$ cat src/rtl/poly_eval_gf32.sv
// Horner evaluation of a GF256-coefficient polynomial at T points in GF(2^32), sharing one external multiplier.
// Build option: define POLY_EVAL_LEADING_SKIP_EN to seed accumulators with the leading coefficient (saves T multiplies).
module poly_eval_gf32 #(
  parameter int M = 230,
  parameter int T = 3,
  localparam int AW = (M > 1) ? $clog2(M) : 1
) (
  input  logic            i_clk,
  input  logic            i_rst,
  input  logic            i_start,
  input  logic [32*T-1:0] i_r,
  output logic [AW-1:0]   o_coef_addr,
  output logic            o_coef_rd,
  input  logic [7:0]      i_coef,
  output logic            o_start_mul32,
  output logic [31:0]     o_x_mul32,
  output logic [31:0]     o_y_mul32,
  input  logic [31:0]     i_o_mul32,
  input  logic            i_done_mul32,
  output logic [32*T-1:0] o_eval,
  output logic            o_busy,
  output logic            o_done
);
  localparam int JW = (T > 1) ? $clog2(T) : 1;

  localparam logic [2:0] IDLE      = 3'd0;
  localparam logic [2:0] READ      = 3'd1;
  localparam logic [2:0] LATCH     = 3'd2;
  localparam logic [2:0] MUL_START = 3'd3;
  localparam logic [2:0] MUL_WAIT  = 3'd4;
  localparam logic [2:0] ACC       = 3'd5;
  localparam logic [2:0] NEXT      = 3'd6;
  localparam logic [2:0] DONE      = 3'd7;

  logic [2:0]          state;
  logic [AW-1:0]       addr;
  logic [JW-1:0]       j;
  logic [7:0]          coef;
  logic [T-1:0][31:0]  acc;
  logic [T-1:0][31:0]  r_q;
  logic [T-1:0][31:0]  eval;

  always_ff @(posedge i_clk) begin
    if (i_rst) begin
      state <= IDLE;
      addr  <= '0;
      j     <= '0;
      coef  <= '0;
      acc   <= '0;
      r_q   <= '0;
      eval  <= '0;
    end else begin
      case (state)
        IDLE: if (i_start) begin
          acc   <= '0;
          addr  <= AW'(M - 1);
          r_q   <= i_r;
          state <= READ;
        end
        READ: state <= LATCH;
        LATCH: begin
          coef <= i_coef;
          j    <= '0;
`ifdef POLY_EVAL_LEADING_SKIP_EN
          // Leading coefficient: acc is still zero, so 0*r^c reduces to just c.
          if (addr == AW'(M - 1)) begin
            for (int t = 0; t < T; t++) acc[t] <= {24'h0, i_coef};
            state <= NEXT;
          end else begin
            state <= MUL_START;
          end
`else
          state <= MUL_START;
`endif
        end
        MUL_START: state <= MUL_WAIT;
        MUL_WAIT: if (i_done_mul32) begin
          acc[j] <= i_o_mul32 ^ {24'h0, coef};
          state  <= ACC;
        end
        ACC: if (j == JW'(T - 1)) begin
          state <= NEXT;
        end else begin
          j     <= j + 1'b1;
          state <= MUL_START;
        end
        NEXT: if (addr == '0) begin
          state <= DONE;
        end else begin
          addr  <= addr - 1'b1;
          state <= READ;
        end
        DONE: begin
          eval  <= acc;
          state <= IDLE;
        end
        default: state <= IDLE;
      endcase
    end
  end

  // Operands are muxed straight from registers, so they stay stable through MUL_WAIT.
  assign o_coef_addr   = addr;
  assign o_coef_rd     = (state == READ);
  assign o_start_mul32 = (state == MUL_START);
  assign o_x_mul32     = acc[j];
  assign o_y_mul32     = r_q[j];
  assign o_eval        = eval;
  assign o_busy        = (state != IDLE);
  assign o_done        = (state == DONE);
endmodule

$ cat config.mk
export PLATFORM = asap7
export DESIGN_NAME = poly_eval_gf32
export DESIGN_NICKNAME = d
export VERILOG_FILES = /design/src/rtl/poly_eval_gf32.sv
export SDC_FILE = /design/constraint.sdc
export NUM_CORES = 1
export LEC_CHECK = 0
export ABC_AREA = 1
export ABC_CLOCK_PERIOD_IN_PS = 305
export BUFFER_PORTS_ARGS = -buffer_cell BUFx2_ASAP7_75t_R
export CAP_MARGIN = 20
export CORE_UTILIZATION = 40
export CORNER = BC
export CTS_CLUSTER_DIAMETER = 20
export DETAILED_ROUTE_END_ITERATION = 8
export PLACE_DENSITY = 0.63
export SLEW_MARGIN = 20
export SYNTH_ARGS = -nofsm -noshare
export SYNTH_HDL_FRONTEND = slang
export SYNTH_SLANG_ARGS = --single-unit
export TNS_END_PERCENT = 20
$ cat constraint.sdc
# times in ps, capacitances in fF
create_clock -name i_clk -period 305 [get_ports i_clk]
set_input_delay 61 -clock i_clk [delete_from_list [all_inputs] [get_ports i_clk]]
set_output_delay 61 -clock i_clk [all_outputs]
set_load 0.5 [all_outputs]
==> metrics.txt, run 1 <==
Detailed Route WL=5479 um; final instance area=257.8 um^2; die width=25.81 um; vias in the first global route=14740; Core Region=558.1 um^2; Slew Limit Fails=0; # clock sinks=309; Synth Register Bits=309; Clock Latency Late Sink=67 ps; r2r worst-path depth=7; crit-path max cell delay=50 ps; family with the most delay on the worst path=buffers and inverters; Critical Path End Type=output port; Residual DRC=0; vias per inst=7.299; status=finished clean; unrepaired setup endpoints after global routing=true; Chip Height=25.81 um; M2 Use GR=0.2262; Final GP Congestion=0.5622; Max IR drop VDD=5.333 mV; iteration count of the initial detailed-routing pass=4; Max Cap Violations=0; Setup crit start kind=flip-flop; first-pass GRT wire length=8326 um; Req. time, crit path=244 ps; Num CTS Buffers=18; largest net degree at the start of global routing=106; die area=666.2 um^2; drt wl/cell=2.495 um; ANT cells=0; Clock Skew=5.922 ps; GRT Overall Usage=0.09711; GR Util M4=0.03313; Power Density=14360 mW/mm^2; Slew @ Worst Pin=217.8 ps; cell row count=87; Worst-path clk slew=15 ps; Max FO, Critical Path=33; Max transition margin=0.3195; Hold WC Path Type=in2reg; port bufs=311; CP arrival=237 ps; Stages on worst setup path=5; Post-Syn Nets=1915; dpl ws=55.09 ps; Syn. warnings=1; Post-Synthesis Cells=1775; grt ovf=0; leakage power=163.5 nW; Placed Area=249.0 um^2; f_max=3.355 GHz; DR iter-0 viols=343; CTS tree=built; DR vias=16030; Syn Area/Cell=0.1278 um^2; M3 usage=0.1874; post-DP HPWL=3854 um; setup TNS=0 ps; final hold violation count=0; root buffer cell=BUFx8; post-route setup slack=6.972 ps; Max clock buf depth=3; Hold Path Stages=2; H-tree levels=1; sequence of cells on the critical path=INVx2 -> AND2x4 -> BUFx10 -> AO221x1 -> BUFx2; Final setup viols=0; Cell Area, Synth=226.8 um^2; share of layout cells above drive strength 1=0.3566; Buffers & Inverters on Critical Path=3; WS Path Type=reg2out; post-synthesis sequential area ratio=0.3973; Nets=2150; ANT nets after route=0; starting density of the core=0.4063; Boundary Pins=312; post-layout min period=298.0 ps; Area Growth Syn to Fin=13.68%; grt peak-use layer=M2; Synth cell types=23; slowest CP cell=DFFHQNx2; final worst path period share=0.9771; hold slack=11.46 ps
-- layout make-up --
type | instances | area (um^2)
fillers | 2778 | 300.3
multi-input cells | 1017 | 112.9
flip-flops and latches | 309 | 90.13
repair buffers | 360 | 28.27
inverters | 304 | 13.41
clock buffers | 29 | 7.727
well taps | 174 | 5.074
clock inverters | 3 | 0.2916
-- metrics by stage --
stage / std cells / total power, W / utilization
2_1_floorplan: 1775 / 0.002320 / -
6_report: 2196 / 0.003701 / 0.4619
3_5_place_dp: 2162 / 0.002456 / 0.4462
5_1_grt: 2196 / 0.003795 / 0.4619
3_3_place_gp: 2162 / 0.002453 / 0.4462
4_1_cts: 2195 / 0.003715 / 0.4612
-- synth_stat cells --
library cell | n | area (um^2)
AND3x1 | 6 | 0.5249
AO22x1 | 30 | 3.937
OA211x2 | 96 | 11.20
INVx2 | 3 | 0.1750
BUFx4f | 2 | 0.2333
NAND2x2 | 1 | 0.1458
AOI211x1 | 1 | 0.1750
BUFx2 | 122 | 8.894
NAND2x1 | 125 | 10.94
NOR3x1 | 4 | 0.6415
AO21x1 | 42 | 3.674
INVx1 | 301 | 13.17
OA21x2 | 195 | 19.90
AOI21x1 | 112 | 13.06
AND2x2 | 14 | 1.225
OAI21x1 | 100 | 11.66
AO221x1 | 34 | 4.957
BUFx3 | 21 | 1.837
NAND3x1 | 97 | 15.56
NOR2x1 | 150 | 13.12
AOI221x1 | 1 | 0.2041
XOR2x2 | 9 | 1.443
DFFHQNx1 | 309 | 90.10
-- cell usage in the layout, fill, tap and decap left out, types with 3 or more instances in the layout --
cell type and n:
AND2x2 12, AND3x1 6, AO21x1 42, AO221x1 34, AO22x1 30, AOI21x1 112
BUFx12 3, BUFx16f 16, BUFx2 312, BUFx24 3, BUFx3 34, BUFx4f 3
BUFx6f 12, BUFx8 3, DFFHQNx1 307, INVx1 297, INVx2 6, NAND2x1 122
NAND2x2 4, NAND3x1 97, NOR2x1 149, NOR3x1 3, OA211x2 96, OA21x2 195
OAI21x1 100, XOR2x2 9
-- worst register-to-register path: stages, from the launching register on --
cell and delay [ps]:
DFFHQNx1 62, NAND2x2 26, NOR3x1 24, NOR2x1 21, NAND2x2 29, BUFx3 39
OAI21x1 35, AOI21x1 10
-- layer usage --
metal,vias up,wire (um)
M7,-,0
M5,4,246
M6,0,1
M1,6270,-
M3,823,2513
M2,8742,2192
M4,189,525
-- flip-flops by register name, indices dropped and copies added (netlist names) --
name,cells
j,2
r_q,96
acc,96
o_coef_addr,8
state,3
coef,8
o_eval,96
-- power by group --
group	internal [W]	total, W	switching, W	leakage (nW)
Clock	0.000715	0.00129	0.000570	7.85
Combinational	0.000293	0.000716	0.000423	105
Sequential	0.00164	0.00170	0.0000586	50.7
-- final timing paths --
kind / end / startpoint / slack, ps
worst max-delay path: o_y_mul32[25] / j[0]$_SDFFE_PP0P_ / 7
worst min-delay path: r_q[78]$_SDFFE_PP0P_ / i_r[78] / 11
worst max register to register: acc[46]$_SDFFE_PP0P_ / state[1]$_SDFFE_PP0P_ / 41
worst min register to register: acc[33]$_SDFFE_PP0P_ / acc[33]$_SDFFE_PP0P_ / 45
-- cell families after synthesis --
family	Yosys count	share of synthesized area
simple gates	397	0.1859
buf+inv	449	0.1072
compound gates	611	0.3033
flops	309	0.3973
xor+xnor	9	0.006365
-- what timing repair did --
action                     4_1_cts  5_1_grt
setup endpoints to repair       48       47
hold buffers                     0        0
pin swaps                        0        0
resized for setup               10        9
setup buffers                    1        1
(Power assumes the default switching activity.)
==> inputs of run 2 (changes only) <==
RECOVER_POWER = 50   (was unset)
==> metrics.txt, run 2 (same netlist as run 1, synthesis figures left out) <==
status=finished clean (unchanged); Worst-path clk slew=14 ps (was 15 ps); Final Power=0.003699 W (was 0.003701 W); Chip Height=25.81 um (unchanged); Clock Skew=5.678 ps (was 5.922 ps); # clock sinks=309 (unchanged); H-tree levels=1 (unchanged); unrepaired setup endpoints after global routing=true (unchanged); post-layout min period=297.3 ps (was 298.0 ps); vias in the first global route=14740 (unchanged); Residual DRC=0 (unchanged); hold_buf cts=0 (unchanged); iteration count of the initial detailed-routing pass=4 (unchanged); Num CTS Buffers=18 (unchanged); Crit. Startpoint=j[0]$_SDFFE_PP0P_ (unchanged); Max FO, Critical Path=33 (unchanged); Detailed Route WL=5484 um (was 5479 um); Core Region=558.1 um^2 (unchanged); Boundary Pins=312 (unchanged); leakage power=163.1 nW (was 163.5 nW); post-route setup slack=7.684 ps (was 6.972 ps); Nets=2150 (unchanged); grt ovf=0 (unchanged); die area=666.2 um^2 (unchanged); Max IR drop VDD=5.325 mV (was 5.333 mV); final hold violation count=0 (unchanged); cell row count=87 (unchanged); final worst path period share=0.9748 (was 0.9771); Slew Limit Fails=0 (unchanged); Final setup viols=0 (unchanged); CTS tree=built (unchanged); Req. time, crit path=244 ps (about the same); post-DP HPWL=3854 um (unchanged); port bufs=311 (unchanged); CP arrival=236 ps (was 237 ps); first-pass GRT wire length=8326 um (unchanged); drt wl/cell=2.497 um (was 2.495 um); GRT Overall Usage=0.09711 (unchanged); DR iter-0 viols=314 (was 343); final core occ=0.4614 (was 0.4619); Max transition margin=0.3192 (was 0.3195); Area Growth Syn to Fin=13.56% (was 13.68%); share of layout cells above drive strength 1=0.3551 (was 0.3566); reg-to-reg startpoint=state[1]$_SDFFE_PP0P_ (unchanged); Max clock buf depth=3 (unchanged); largest net degree at the start of global routing=106 (unchanged); Power Density=14360 mW/mm^2 (about the same); ANT nets after route=0 (unchanged); die width=25.81 um (unchanged); ANT cells=0 (unchanged); dpl ws=55.09 ps (unchanged); DR vias=15880 (was 16030); Max Cap Violations=0 (unchanged); WS Path Type=reg2out (unchanged); f_max=3.363 GHz (was 3.355 GHz); Final GP Congestion=0.5622 (unchanged); root buffer cell=BUFx8 (unchanged); vias per inst=7.230 (was 7.299); starting density of the core=0.4063 (unchanged); Hold WC Path Type=in2reg (unchanged); Slew @ Worst Pin=217.8 ps (about the same); Setup crit start kind=flip-flop (unchanged); most common cell after layout, fill and taps aside=BUFx2 (unchanged); most frequent cells in the layout=BUFx2 (317), DFFHQNx1 (307), INVx1 (298) (was BUFx2 (312), DFFHQNx1 (307), INVx1 (297)); Critical Path End Type=output port (unchanged); Clock Latency Late Sink=67 ps (about the same); Hold Path Origin=i_r[78] (unchanged)
[run 2: changes by cell type in the layout (fill, tap and decap cells not counted)]
cell | previous run | this run
BUFx2 | 312 | 317
BUFx3 | 34 | 30
BUFx6f | 12 | 11
INVx1 | 297 | 298
INVx2 | 6 | 5
NAND2x1 | 122 | 124
NAND2x2 | 4 | 2
[run 2: worst paths after layout]
kind,depth (start not counted),slack [ps],to
min,2,12,r_q[78]$_SDFFE_PP0P_
min reg2reg,3,45,acc[33]$_SDFFE_PP0P_
max reg2reg,5,21,r_q[16]$_SDFFE_PP0P_
max,5,8,o_y_mul32[25]
[run 2: final cells by class]
cell class / count / area [um^2]
flip-flops and latches: 309 / 90.13
multi-input cells: 1017 / 112.8
fillers: 2785 / 300.6
inverters: 304 / 13.40
repair buffers: 360 / 28.14
clock inverters: 3 / 0.2916
well taps: 174 / 5.074
clock buffers: 29 / 7.727
[run 2: report_power, final]
part | switching, W | internal, W | total, W
Combinational | 0.000423 | 0.000292 | 0.000715
Sequential | 0.0000581 | 0.00164 | 0.00170
Clock | 0.000569 | 0.000715 | 0.00128
[run 2: repair_timing]
action	4_1_cts	5_1_grt
resized for setup	10	9
setup buffers	1	1
endpoints found under the setup margin	48	47
pin swaps	0	0
[run 2: per-stage QoR]
stage	cell area (um^2)	hold WS (ps)	cells	TNS (ps)
detailed placement	249.0	44.90	2162	0
global placement	249.0	44.64	2162	0
finish	257.5	11.83	2196	0
global route	257.5	7.015	2196	-23.10
floorplan	226.8	43.37	1775	0
CTS	257.4	7.388	2195	0
[run 2: critical path, cell delays in order (launching register included)]
cell and delay [ps]:
DFFHQNx2 50, INVx2 13, AND2x4 26, BUFx10 28, AO221x1 27, BUFx2 14
[run 2: layer usage]
metal	GRT usage	vias to the layer above	wire length [um]
M2	0.2262	8603	2189
M3	0.1874	808	2513
M6	0	0	1
M7	0	-	0
M4	0.03313	192	531
M1	-	6270	-
M5	0.02843	4	247
